<file path="src/rtl/io_store_buffer.sv">
// io_store_buffer: store-side memory-mapped I/O block.
// Decodes CPU stores into the I/O window and merges them into the output registers
// (LEDR, LEDG, HEXL, HEXH, LCD) with byte/half/word lane masking.
// Every accepted LCD write starts an enable strobe sequence: LCD_PULSE cycles high,
// then LCD_HOLD idle cycles. Further LCD stores stall until the sequence ends.
// Optional feature macro: STORE_MISALIGN_TRAP_EN (drop misaligned half/word stores
// and flag them on o_st_misalign instead of forcing them to alignment).
module io_store_buffer #(
  parameter logic [15:0] IO_BASE   = 16'h1000,
  parameter int          LCD_PULSE = 4,
  parameter int          LCD_HOLD  = 2
) (
  input  logic        i_clk,
  input  logic        i_reset,
  input  logic        i_st_en,
  input  logic [31:0] i_st_addr,
  input  logic [31:0] i_st_data,
  input  logic [1:0]  i_st_size,
  input  logic        f_io_valid,
  output logic        o_st_stall,
  output logic        o_st_ack,
  output logic        o_st_misalign,
  output logic [31:0] b_io_ledr,
  output logic [31:0] b_io_ledg,
  output logic [31:0] b_io_hexl,
  output logic [31:0] b_io_hexh,
  output logic [31:0] b_io_lcd,
  output logic        o_lcd_en
);

  localparam int CW = 8;

  typedef enum logic [1:0] {IDLE, PULSE, HOLD} lcd_state_e;

  lcd_state_e    state_q, state_d;
  logic [CW-1:0] cnt_q, cnt_d;
  logic          lcd_en_q;
  logic          ack_q;
  logic          misalign_q;
  logic [31:0]   io_q [0:4];

  logic          in_win;
  logic [3:0]    sel;
  logic          is_lcd;
  logic          accept;
  logic          drop;
  logic          wr_go;
  logic          lcd_go;
  logic [3:0]    lane_en;
  logic [31:0]   lane_data;

  // Address bits inside a register page carry no meaning here.
  logic          unused_addr;
  assign unused_addr = ^i_st_addr[11:2];

  assign in_win     = f_io_valid && (i_st_addr[31:16] == IO_BASE);
  assign sel        = i_st_addr[15:12];
  assign is_lcd     = in_win && (sel == 4'd4);
  assign o_st_stall = i_st_en && is_lcd && (state_q != IDLE);
  assign accept     = i_st_en && !o_st_stall;

`ifdef STORE_MISALIGN_TRAP_EN
  assign drop = ((i_st_size == 2'b01) && i_st_addr[0]) ||
                (i_st_size[1] && (i_st_addr[1:0] != 2'b00));
`else
  // Misaligned half/word stores are forced to alignment: the lane mask below
  // simply ignores the low address bits for those sizes.
  assign drop = 1'b0;
`endif

  assign wr_go  = accept && in_win && !drop;
  assign lcd_go = accept && is_lcd && !drop;

  // Lane enables and lane-replicated write data for the store size.
  always_comb begin
    lane_en   = 4'b1111;
    lane_data = i_st_data;
    case (i_st_size)
      2'b00: begin
        lane_en   = 4'b0001 << i_st_addr[1:0];
        lane_data = {4{i_st_data[7:0]}};
      end
      2'b01: begin
        lane_en   = i_st_addr[1] ? 4'b1100 : 4'b0011;
        lane_data = {2{i_st_data[15:0]}};
      end
      default: begin
        lane_en   = 4'b1111;
        lane_data = i_st_data;
      end
    endcase
  end

  // Output registers: masked byte-lane merge into the selected register.
  always_ff @(posedge i_clk) begin
    for (int r = 0; r < 5; r++) begin
      if (!i_reset) begin
        io_q[r] <= '0;
      end else if (wr_go && (sel == 4'(r))) begin
        for (int l = 0; l < 4; l++) begin
          if (lane_en[l]) io_q[r][8*l +: 8] <= lane_data[8*l +: 8];
        end
      end
    end
  end

  // LCD strobe sequencer: next state and counter.
  always_comb begin
    state_d = state_q;
    cnt_d   = cnt_q;
    case (state_q)
      IDLE: begin
        if (lcd_go) begin
          state_d = PULSE;
          cnt_d   = CW'(LCD_PULSE - 1);
        end
      end
      PULSE: begin
        if (cnt_q == '0) begin
          if (LCD_HOLD == 0) begin
            state_d = IDLE;
          end else begin
            state_d = HOLD;
            cnt_d   = CW'(LCD_HOLD - 1);
          end
        end else begin
          cnt_d = cnt_q - 1'b1;
        end
      end
      HOLD: begin
        if (cnt_q == '0) state_d = IDLE;
        else             cnt_d   = cnt_q - 1'b1;
      end
      default: state_d = IDLE;
    endcase
  end

  // Sequencer state, registered strobe and the one-cycle handshake pulses.
  always_ff @(posedge i_clk) begin
    if (!i_reset) begin
      state_q    <= IDLE;
      cnt_q      <= '0;
      lcd_en_q   <= 1'b0;
      ack_q      <= 1'b0;
      misalign_q <= 1'b0;
    end else begin
      state_q    <= state_d;
      cnt_q      <= cnt_d;
      lcd_en_q   <= (state_d == PULSE);
      ack_q      <= accept;
      misalign_q <= accept && drop;
    end
  end

  assign o_st_ack  = ack_q;
  assign o_lcd_en  = lcd_en_q;
  assign b_io_ledr = io_q[0];
  assign b_io_ledg = io_q[1];
  assign b_io_hexl = io_q[2];
  assign b_io_hexh = io_q[3];
  assign b_io_lcd  = io_q[4];

`ifdef STORE_MISALIGN_TRAP_EN
  assign o_st_misalign = misalign_q;
`else
  assign o_st_misalign = 1'b0;
  logic unused_misalign;
  assign unused_misalign = misalign_q;
`endif

endmodule
</file>
<file path="config.mk">
export PLATFORM = asap7
export DESIGN_NAME = io_store_buffer
export DESIGN_NICKNAME = d
export VERILOG_FILES = /design/src/rtl/io_store_buffer.sv
export SDC_FILE = /design/constraint.sdc
export NUM_CORES = 1
export LEC_CHECK = 0
export BUFFER_PORTS_ARGS = -buffer_cell BUFx4_ASAP7_75t_R
export CORE_UTILIZATION = 50
export CORNER = TC
export CTS_CLUSTER_DIAMETER = 50
export DETAILED_ROUTE_END_ITERATION = 7
export GPL_TIMING_DRIVEN = 0
export PLACE_DENSITY = 0.81
export SLEW_MARGIN = 40
export SYNTH_ARGS = -nofsm -noshare
export SYNTH_HDL_FRONTEND = slang
export SYNTH_SLANG_ARGS = --single-unit
</file>
<file path="constraint.sdc">
# times in ps, capacitances in fF
create_clock -name i_clk -period 300 [get_ports i_clk]
set_clock_uncertainty 20 [all_clocks]
set_input_delay 60 -clock i_clk [delete_from_list [all_inputs] [get_ports i_clk]]
set_output_delay 60 -clock i_clk [all_outputs]
set_load 2 [all_outputs]
</file>
==> metrics.log, run 1 <==
INFO  metric final_cycle_utilization_of_the_critical_path = 1.042
INFO  metric slowest_delay = 43 ps
INFO  metric hold_path_class = primary input to flop
INFO  metric vias = 10780
INFO  metric design.final.nets = 1381
INFO  metric worst_path_max_delay_cell = OR4x1
INFO  metric outcome = complete, but fails checks
INFO  metric path_delay_family = simple AND/OR/NAND/NOR gates
INFO  metric floorplan.rows = 57
INFO  metric critPathMostFrequentCell = OR4x1
INFO  metric rsz_0062_raised_after_global_routing = yes
INFO  metric arr_time_crit_path = about 230 ps
INFO  metric synth-async-reset-ratio = 0
INFO  metric io_pins = 234
INFO  metric max_cap_violations = 0
INFO  metric shortest_clock_period_the_worst_path_allows_after_layout = 312.7 ps
INFO  metric grtUsageTotal = 0.1299
INFO  metric die_h = between 15 and 20 um
INFO  metric cts-htree-levels = 4
INFO  metric total_power = between 1 and 1.5 mW
INFO  metric total_switching_power = 0.3679 mW
INFO  metric cts_tree = built
INFO  metric avgRoutedWirePerCell = 2.411 um
INFO  metric detailed_place_hpwl = 2.688 mm
INFO  metric worst_setup_path_start_kind = primary input
INFO  metric antenna_cells_inserted = 0
INFO  metric powerDensity = 9085 nW/um^2
INFO  metric worst_slew_pin_slew = 69.01 ps
INFO  metric antenna_left = 0
INFO  metric synth_top_cells_by_count = 196 x AO21x1, 181 x INVx1, 171 x DFFHQNx1
INFO  metric comb_power_share = 0.083
INFO  metric timing.hold.worst.start = i_st_data[4]
INFO  metric worst-path-max-fanout = 2
INFO  metric synth.ff_latch_count = 171
INFO  metric grt_first_pass_wirelength = around 5.2 mm
INFO  metric drc = 0
INFO  metric synth_compound_area_frac = 0.1975
INFO  metric max_clock_freq = 3198 MHz
INFO  metric clock_pin_slew_of_the_registers_on_the_worst_case_setup_and_hold_paths = 22 ps
INFO  metric drt_pre_antenna_iters = 5
INFO  metric relSlewSlack = 0.7843
INFO  metric globalRoute.totalOverflow = 0
INFO  metric mappedNetlistArea = between 100 and 150 um^2
INFO  metric yosysTopAreaCell = DFFHQNx1
INFO  metric crit_start = i_st_addr[22]
INFO  metric worst_ep_required_time = around 220 ps
INFO  metric dpl_worst_slack = -52.04 ps
INFO  metric cell_by_cell_listing_of_the_critical_path = BUFx4 > OR4x1 > OR3x1 > OR4x1 > NOR2x1 > BUFx4f
INFO  metric die_area = 313.0 um^2
INFO  metric yosysUniqueCellTypes = 28
INFO  metric clockBufferDepth = 2
INFO  metric worst-path-buf-inv = 2
INFO  metric max-vdd-ir-drop = about 4600 uV
INFO  metric floorplan.core_area = 241.0 um^2
INFO  metric drv_slew = 0
INFO  metric crit_path_end_kind = output port
INFO  metric crit-reg2reg-launch = state_q[1]
INFO  metric io_buffers = 221
INFO  metric detail_route.wirelength = 3.467 mm
INFO  metric combinational_family_with_the_most_area_after_synthesis = simple AND/OR/NAND/NOR gates
INFO  metric finalWeightedCongestion = between 0.6 and 0.7
INFO  metric start_util = 0.5110
INFO  metric swShare = 0.2569
INFO  metric vias_per_cell = 7.494
INFO  metric clkLatencyLatePin = 87 ps
INFO  metric cellLeakagePower = between 150 and 200 nW
INFO  metric yosys.area_share.adder = 0
INFO  metric setup-violations-final = 1
INFO  metric worst-setup-path-type = primary input to output port
INFO  metric number_of_design_rule_violations_left_by_the_first_detailed_router_iteration = 276
INFO  metric yosys-top-cells-area = DFFHQNx1 40%, AO21x1 14%, AND2x2 11%
INFO  metric layout-drive-gt1-share = 0.4245
INFO  metric synth.top_cell.area_share = 0.4049
INFO  metric cell_internal_pwr = 1.064 mW
INFO  metric synthXorXnorAreaFrac = 0.002605
INFO  metric mappedNetlistNets = 1129
INFO  metric first_global_vias = 9583
INFO  metric areaGrowthSynthToFinish = 28.04%
INFO  metric numClockSinks = 171
INFO  metric power_frac_clock = 0.447
INFO  metric violated_checks = negative setup slack
INFO  metric synth_warnings = 1
INFO  metric cts-root-buf = BUFx4
INFO  metric final_worst_slack = -12.74 ps
INFO  metric synth.most_common_cell = AO21x1
INFO  metric ys_seq_area_frac = 0.4049
INFO  metric pin_count_of_the_biggest_net_entering_global_routing = 18
INFO  metric cts_buffers = 17
INFO  metric dieWidth = between 15 and 20 um
INFO  metric n_fill_cell = about 1300
INFO  metric ys_dominant_reg_cell = DFFHQNx1
INFO  metric hold_viol = 0
INFO  metric synth.avg_cell_area = 0.1163 um^2
INFO  metric synth_simple_gate_area_share = 0.2834
INFO  metric instance_count_of_the_mapped_netlist = between 1000 and 1500
INFO  metric pwr-share-seq = 0.470
registers in the layout (all words and copies together), names as in the netlist:
signal,count
cnt_q,8
io_q,160
o_st_ack,1
state_q,2
cell usage in the layout (no fill, tap or decap), types with 2 or more instances in the layout:
| master | instances |
|---|---|
| AND2x2 | 159 |
| AND3x1 | 21 |
| AND4x1 | 129 |
| AO21x1 | 195 |
| AO22x1 | 2 |
| AO32x1 | 2 |
| AOI211x1 | 2 |
| AOI21x1 | 4 |
| BUFx10 | 17 |
| BUFx2 | 66 |
| BUFx24 | 2 |
| BUFx3 | 9 |
| BUFx4 | 215 |
| BUFx4f | 9 |
| BUFx6f | 12 |
| CKINVDCx5p33 | 2 |
| DFFHQNx1 | 171 |
| INVx1 | 181 |
| INVx5 | 3 |
| INVx6 | 2 |
| INVx8 | 3 |
| NAND2x1 | 10 |
| NOR2x1 | 6 |
| NOR2x2 | 4 |
| OA211x2 | 28 |
| OA21x2 | 20 |
| OAI21x1 | 3 |
| OR2x2 | 3 |
| OR3x1 | 7 |
| OR4x1 | 22 |
| OR4x2 | 3 |
| OR5x1 | 4 |
cell type report:
type                       count  area (um^2)  area share
inverter                     181        7.917     0.05021
clock buffer                  21        4.520     0.02867
timing repair buffer         233        23.75      0.1506
clock inverter                11        1.968     0.01248
buffer                        77        6.678     0.04235
sequential                   171        49.86      0.3163
multi-input combinational    629        59.60      0.3780
tap                          114        3.324     0.02108
tie                            1      0.04374   0.0002774
metal layers:
layer / track usage / up-vias / routed length (um)
M5: 0.03103 / 0 / 111
M1: - / 4079 / -
M4: 0.05586 / 163 / 550
M3: 0.2521 / 965 / 1617
M2: 0.2966 / 5569 / 1188
M7: 0 / - / 0
M6: 0 / 0 / 0
power groups by stage:
stage	registers, mW	logic [mW]	clock network [mW]
after global placement	0.699	0.113	0
final	0.674	0.119	0.640
after detailed placement	0.699	0.114	0
after floorplan	0.699	0.0673	0
after CTS	0.675	0.117	0.640
after global routing	0.673	0.122	0.658
kinds of logic after synthesis:
kind of cell,Yosys count
flops,171
simple gates,369
xor+xnor,2
buf+inv,258
other cells,1
compound gates,258
timing repair:
action                                  in CTS  in global routing
hold endpoints to repair                     9                  0
resized for setup                            9                  6
hold buffers                                 9                  0
pin swaps                                    7                  5
setup buffers                                3                  0
endpoints found under the setup margin       2                 80
path summary, 6_finish.rpt:
check | cells after the start | to | slack (ps)
setup / recovery | 6 | o_st_stall | -13
hold / removal | 3 | io_q[4][4] | 7
setup reg to reg | 6 | io_q[1][5] | 4
hold reg to reg | 1 | cnt_q[7] | 33
through the flow:
stage	instance area [um^2]	hold slack, ps	setup TNS, ps	util	std cells
6_report	157.7	6.761	-12.74	0.6542	1438
3_3_place_gp	149.9	32.54	-7178	0.6220	1394
4_1_cts	157.6	7.279	-15.29	0.6538	1438
3_5_place_dp	149.9	33.40	-7494	0.6220	1394
5_1_grt	157.7	4.391	-17.70	0.6542	1438
2_1_floorplan	124.0	30.98	-296.8	-	1059
worst register-to-register path, stage by stage (launching register included):
cell and delay, ps:
DFFHQNx1 51, BUFx3 27, NAND2x1 22, AO21x2 41
BUFx3 34, OR4x1 60, AO21x1 35
No activity file was read; power rests on OpenSTA's default activity.
==> run 2, diff against run 1 <==
CORE_UTILIZATION = 51   (was 50)
CTS_BUF_LIST = BUFx8_ASAP7_75t_R   (was default)
PLACE_DENSITY = default   (was 0.81)
PLACE_DENSITY_LB_ADDON = 0.05   (was default)
==> run 2 against run 1 <==
The flow still finishes with violations (negative setup slack); die area is 1.7% lower; worst setup slack better by 5.6 ps; hold slack better by 2.9 ps; critical path type unchanged; largest cell class unchanged.
==> metrics.log, run 2 (synthesis gave the netlist of run 1 again) <==
INFO  metric outcome = complete, but fails checks
INFO  metric violated_checks = negative setup slack
INFO  metric cts-root-buf = BUFx8
INFO  metric relSlewSlack = 0.7838
INFO  metric powerDensity = 8337 nW/um^2
INFO  metric worst_setup_path_start_kind = primary input
INFO  metric setup-violations-final = 1
INFO  metric dp.cells = 1394
INFO  metric floorplan.core_area = around 240 um^2
INFO  metric cts-htree-levels = 4
INFO  metric layout.cells.most_common_list = 211 x BUFx4, 195 x AO21x1, 183 x INVx1
INFO  metric areaGrowthSynthToFinish = 27.26%
INFO  metric number_of_design_rule_violations_left_by_the_first_detailed_router_iteration = 130
INFO  metric fin_hold_ws = around 9.7 ps
INFO  metric detail_route.wirelength = 3.523 mm
INFO  metric globalRoute.totalOverflow = 0
INFO  metric cellLeakagePower = 182.5 nW
INFO  metric arr_time_crit_path = 227 ps
INFO  metric rsz_0062_raised_after_global_routing = yes
INFO  metric dpl_worst_slack = -53.34 ps
INFO  metric max_reg_flops = 160
INFO  metric clockBufferDepth = 2
INFO  metric avgRoutedWirePerCell = 2.464 um
INFO  metric vias_per_cell = 7.435
INFO  metric drv_slew = 0
INFO  metric floorplan.rows = 57
INFO  metric dieWidth = 17.54 um
INFO  metric max-vdd-ir-drop = 4653 uV
INFO  metric first_global_vias = approximately 9700
INFO  metric hold_viol = 0
INFO  metric cts_hold_buffers = 0
INFO  metric worst-path-max-fanout = 6
INFO  metric die_area = 307.6 um^2
INFO  metric max_cap_violations = 0
INFO  metric worst-setup-path-type = primary input to output port
INFO  metric antenna_cells_inserted = 0
INFO  metric vias = between 10000 and 15000
INFO  metric worst_ep_required_time = around 220 ps
INFO  metric start_util = 0.5163
INFO  metric worst_slew_pin_slew = 69.17 ps
INFO  metric drt_pre_antenna_iters = 4
INFO  metric io_buffers = 221
INFO  metric layout_top_registers = io_q: 160 flops, cnt_q: 8 flops, state_q: 2 flops
INFO  metric final_worst_slack = -7.120 ps
INFO  metric fin_setup_tns = -7.120 ps
INFO  metric crit_path_end_kind = output port
INFO  metric final_cycle_utilization_of_the_critical_path = 1.024
INFO  metric hold_path_class = primary input to flop
INFO  metric finalWeightedCongestion = 0.5991
INFO  metric detailed_place_hpwl = 2.744 mm
INFO  metric layout-drive-gt1-share = 0.4255
INFO  metric shortest_clock_period_the_worst_path_allows_after_layout = 307.1 ps
INFO  metric drc = 0
INFO  metric most_common_library_cell_in_the_layout_ignoring_fill_and_taps = BUFx4
INFO  metric die_h = 17.54 um
INFO  metric grt_first_pass_wirelength = around 5.2 mm
INFO  metric numClockSinks = 171
INFO  metric clkLatencyLatePin = between 60 and 70 ps
INFO  metric instances_no_fill = 1430
INFO  metric pin_count_of_the_biggest_net_entering_global_routing = 18
INFO  metric registers.top_by_ff_count = io_q
INFO  metric design.final.nets = 1373
INFO  metric cts_tree = built
INFO  metric io_pins = 234
INFO  metric cts_buffers = 17
INFO  metric clock_pin_slew_of_the_registers_on_the_worst_case_setup_and_hold_paths = 24 ps
INFO  metric antenna_left = 0
INFO  metric max_clock_freq = 3256 MHz
INFO  metric grtUsageTotal = 0.1370
-- run 2: cell count changes in the layout (fill, tap and decap cells not counted), moves of 3 or more --
cell,change
BUFx8,+17
INVx8,-3
BUFx2,-9
BUFx6f,+4
OR4x1,-7
OR4x2,+7
BUFx10,-17
BUFx4,-4
-- run 2: path summary, 6_finish.rpt --
check | from | to | slack, ps | cells after the start
max reg2reg | state_q[1] | io_q[1][5] | 8 | 6
min reg2reg | cnt_q[7] | cnt_q[7] | 34 | 1
max | i_st_addr[13] | o_st_stall | -7 | 6
min | i_st_data[7] | io_q[4][7] | 10 | 2
-- run 2: metal layers --
layer / routed length [um] / global-route usage / up-vias / share of wire
M1: - / - / 4063 / -
M2: 1285 / 0.3156 / 5608 / 0.36
M3: 1663 / 0.2742 / 818 / 0.47
M4: 465 / 0.04837 / 143 / 0.13
M5: 109 / 0.03041 / 0 / 0.031
M6: 0 / 0 / 0 / 0
M7: 0 / 0 / - / 0
-- run 2: critical path: stages --
cell and delay, ps:
BUFx6f 15, OR2x2 26, OR4x1 44, OR4x1 45
NOR2x1 15, BUFx4f 20
-- run 2: timing repair --
action                     4_1_cts  5_1_grt
pin swaps                        8        6
resized for setup               16       13
hold endpoints to repair         0        0
setup endpoints to repair       15       81
setup buffers                    3        1
-- run 2: power by group --
group / switching (mW) / internal (mW) / leakage (nW)
combinational: 0.0726 / 0.0459 / 139
clock: 0.290 / 0.226 / 6.10
sequential: 0.0000559 / 0.671 / 37.4
total: 0.363 / 0.943 / 182
-- run 2: area by class of cell --
cell class | instances | area, um^2
fillers | 1375 | 81.81
multi-input cells | 629 | 59.76
flip-flops and latches | 171 | 49.86
repair buffers | 225 | 23.34
inverters | 181 | 7.917
plain buffers | 77 | 6.663
well taps | 114 | 3.324
clock buffers | 17 | 2.974
clock inverters | 15 | 2.814
tie cells | 1 | 0.04374
-- run 2: through the flow --
step | util | area, um^2 | power, mW
2_1_floorplan | - | 124.0 | 0.7666
3_3_place_gp | 0.6285 | 149.9 | 0.8137
3_5_place_dp | 0.6285 | 149.9 | 0.8142
4_1_cts | 0.6555 | 156.4 | 1.305
5_1_grt | 0.6570 | 156.7 | 1.331
6_report | 0.6570 | 156.7 | 1.306
==> run 3, diff against run 2 <==
RECOVER_POWER = 100   (was default)
==> run 3 against run 2 <==
Worst setup slack improved by 0.65 ps; power barely moved; critical path type unchanged; register-to-register slack got worse by 11 ps; routed wire length rose by 0.23%; the flow still finishes with violations (negative setup slack); fmax rose by 0.21%; sequential power barely moved; non-clock buffer count did not move; clock-buffer cell count did not move; critical path depth did not move; flip-flop and latch count did not move; combinational power barely moved; first-iteration DRC count rose by 32%.
==> metrics.log, run 3 (synthesis gave the netlist of run 1 again) <==
INFO  metric first_global_vias = roughly 9700
INFO  metric crit_path_end_kind = output port
INFO  metric clockBufferDepth = 2
INFO  metric avgRoutedWirePerCell = 2.469 um
INFO  metric grtUsageTotal = 0.1370
INFO  metric die_area = roughly 300 um^2
INFO  metric grt_first_pass_wirelength = 5.206 mm
INFO  metric drc = 0
INFO  metric dpl_worst_slack = -53.34 ps
INFO  metric final_cycle_utilization_of_the_critical_path = 1.022
INFO  metric io_buffers = 221
INFO  metric multi_input_comb_area = 59.57 um^2
INFO  metric floorplan.rows = 57
INFO  metric finalWeightedCongestion = 0.5991
INFO  metric timing.hold.worst.start = i_st_data[7]
INFO  metric clkLatencyLatePin = 65 ps
INFO  metric cellLeakagePower = 180.4 nW
INFO  metric slowest_delay = about 45 ps
INFO  metric io_pins = 234
INFO  metric globalRoute.totalOverflow = 0
INFO  metric max_reg_flops = 160
INFO  metric worst-path-max-fanout = 6
INFO  metric detailed_place_hpwl = 2.744 mm
INFO  metric n_fill_cell = 1386
INFO  metric crit-reg2reg-launch = state_q[0]
INFO  metric cts_hold_buffers = 0
INFO  metric numClockSinks = 171
INFO  metric worst_path_max_delay_cell = OR4x1
INFO  metric seq_area = 49.86 um^2
INFO  metric worst_slew_pin_slew = between 60 and 70 ps
INFO  metric worst-path-buf-inv = 2
INFO  metric pin_count_of_the_biggest_net_entering_global_routing = 18
INFO  metric powerDensity = 8376 nW/um^2
INFO  metric fin_hold_ws = 9.499 ps
INFO  metric number_of_design_rule_violations_left_by_the_first_detailed_router_iteration = 172
INFO  metric registers.top_by_ff_count = io_q
INFO  metric max-vdd-ir-drop = 4659 uV
INFO  metric vias_per_cell = 7.459
INFO  metric layout-drive-gt1-share = 0.4225
INFO  metric clock_pin_slew_of_the_registers_on_the_worst_case_setup_and_hold_paths = 24 ps
INFO  metric arr_time_crit_path = 226 ps
INFO  metric relSlewSlack = 0.7852
INFO  metric worst-setup-path-type = primary input to output port
INFO  metric antenna_left = 0
INFO  metric layout_top_registers = io_q: 160 flops, cnt_q: 8 flops, state_q: 2 flops
INFO  metric start_util = 0.5163
INFO  metric outcome = complete, but fails checks
INFO  metric drv_slew = 0
INFO  metric drt_pre_antenna_iters = 4
INFO  metric cell_by_cell_listing_of_the_critical_path = BUFx6f > OR2x2 > OR4x1 > OR4x1 > NOR2x1 > BUFx4f
INFO  metric design.final.nets = 1373
INFO  metric floorplan.core_area = roughly 240 um^2
INFO  metric layout.cells.most_common_list = 211 x BUFx4, 195 x AO21x1, 183 x INVx1
INFO  metric rsz_0062_raised_after_global_routing = yes
INFO  metric worst_ep_required_time = roughly 220 ps
INFO  metric hold_path_class = primary input to flop
INFO  metric cts_buffers = 17
INFO  metric areaGrowthSynthToFinish = 26.66%
INFO  metric cts-htree-levels = 4
INFO  metric hold_viol = 0
INFO  metric max_clock_freq = 3263 MHz
INFO  metric final_worst_slack = -6.468 ps
INFO  metric cts-root-buf = BUFx8
INFO  metric dp.cells = ~1400
INFO  metric most_common_library_cell_in_the_layout_ignoring_fill_and_taps = BUFx4
INFO  metric crit_start = i_st_addr[13]
INFO  metric max_cap_violations = 0
INFO  metric cts_tree = built
INFO  metric detail_route.wirelength = ~3.5 mm
INFO  metric die_h = 17.54 um
INFO  metric setup-violations-final = 55
INFO  metric critPathMostFrequentCell = OR4x1
INFO  metric worst_setup_path_start_kind = primary input
INFO  metric violated_checks = negative setup slack
INFO  metric instances_no_fill = 1430
INFO  metric antenna_cells_inserted = 0
INFO  metric shortest_clock_period_the_worst_path_allows_after_layout = 306.5 ps
INFO  metric vias = 10670
INFO  metric path_delay_family = simple AND/OR/NAND/NOR gates
INFO  metric dieWidth = between 15 and 20 um
run 3: worst paths after layout:
check                                   to  slack, ps  cells after the start
worst max-delay path            o_st_stall         -6                      6
worst min-delay path            io_q[4][7]          9                      2
worst max register to register  io_q[1][5]         -4                      6
worst min register to register    cnt_q[7]         35                      1
run 3: cell type report:
class,count,share of cell area
multi-input cells,629,0.3819
flip-flops and latches,171,0.3197
repair buffers,225,0.1488
inverters,181,0.05076
plain buffers,77,0.04010
well taps,114,0.02131
clock buffers,17,0.01907
clock inverters,15,0.01804
tie cells,1,0.0002804
run 3: stage by stage:
stage,power [mW],instance area [um^2],util,TNS (ps)
floorplan,0.7666,124.0,-,-296.8
global placement,0.8137,149.9,0.6285,-7672
detailed placement,0.8142,149.9,0.6285,-7754
CTS,1.305,156.4,0.6555,-7.756
global route,1.330,156.0,0.6540,-495.0
finish,1.306,156.0,0.6540,-121.1
run 3: timing repair:
action                     4_1_cts  5_1_grt
setup buffers                    3        1
setup endpoints to repair       15       81
hold endpoints to repair         0        0
gates resized for setup         16       13
pin swaps                        8        6
run 3: power breakdown:
part	leakage (nW)	switching (mW)	internal [mW]
sequential	37.4	0.0000560	0.671
combinational	137	0.0724	0.0455
clock	6.10	0.291	0.226
run 3: per-layer routing:
metal | track usage | vias up | part of all wire | wire length, um
M1 | - | 4063 | - | -
M2 | 0.3156 | 5602 | 0.36 | 1288
M3 | 0.2742 | 847 | 0.47 | 1665
M4 | 0.04837 | 154 | 0.13 | 465
M5 | 0.03041 | 0 | 0.032 | 112
M6 | 0 | 0 | 0 | 0
M7 | 0 | - | 0 | 0
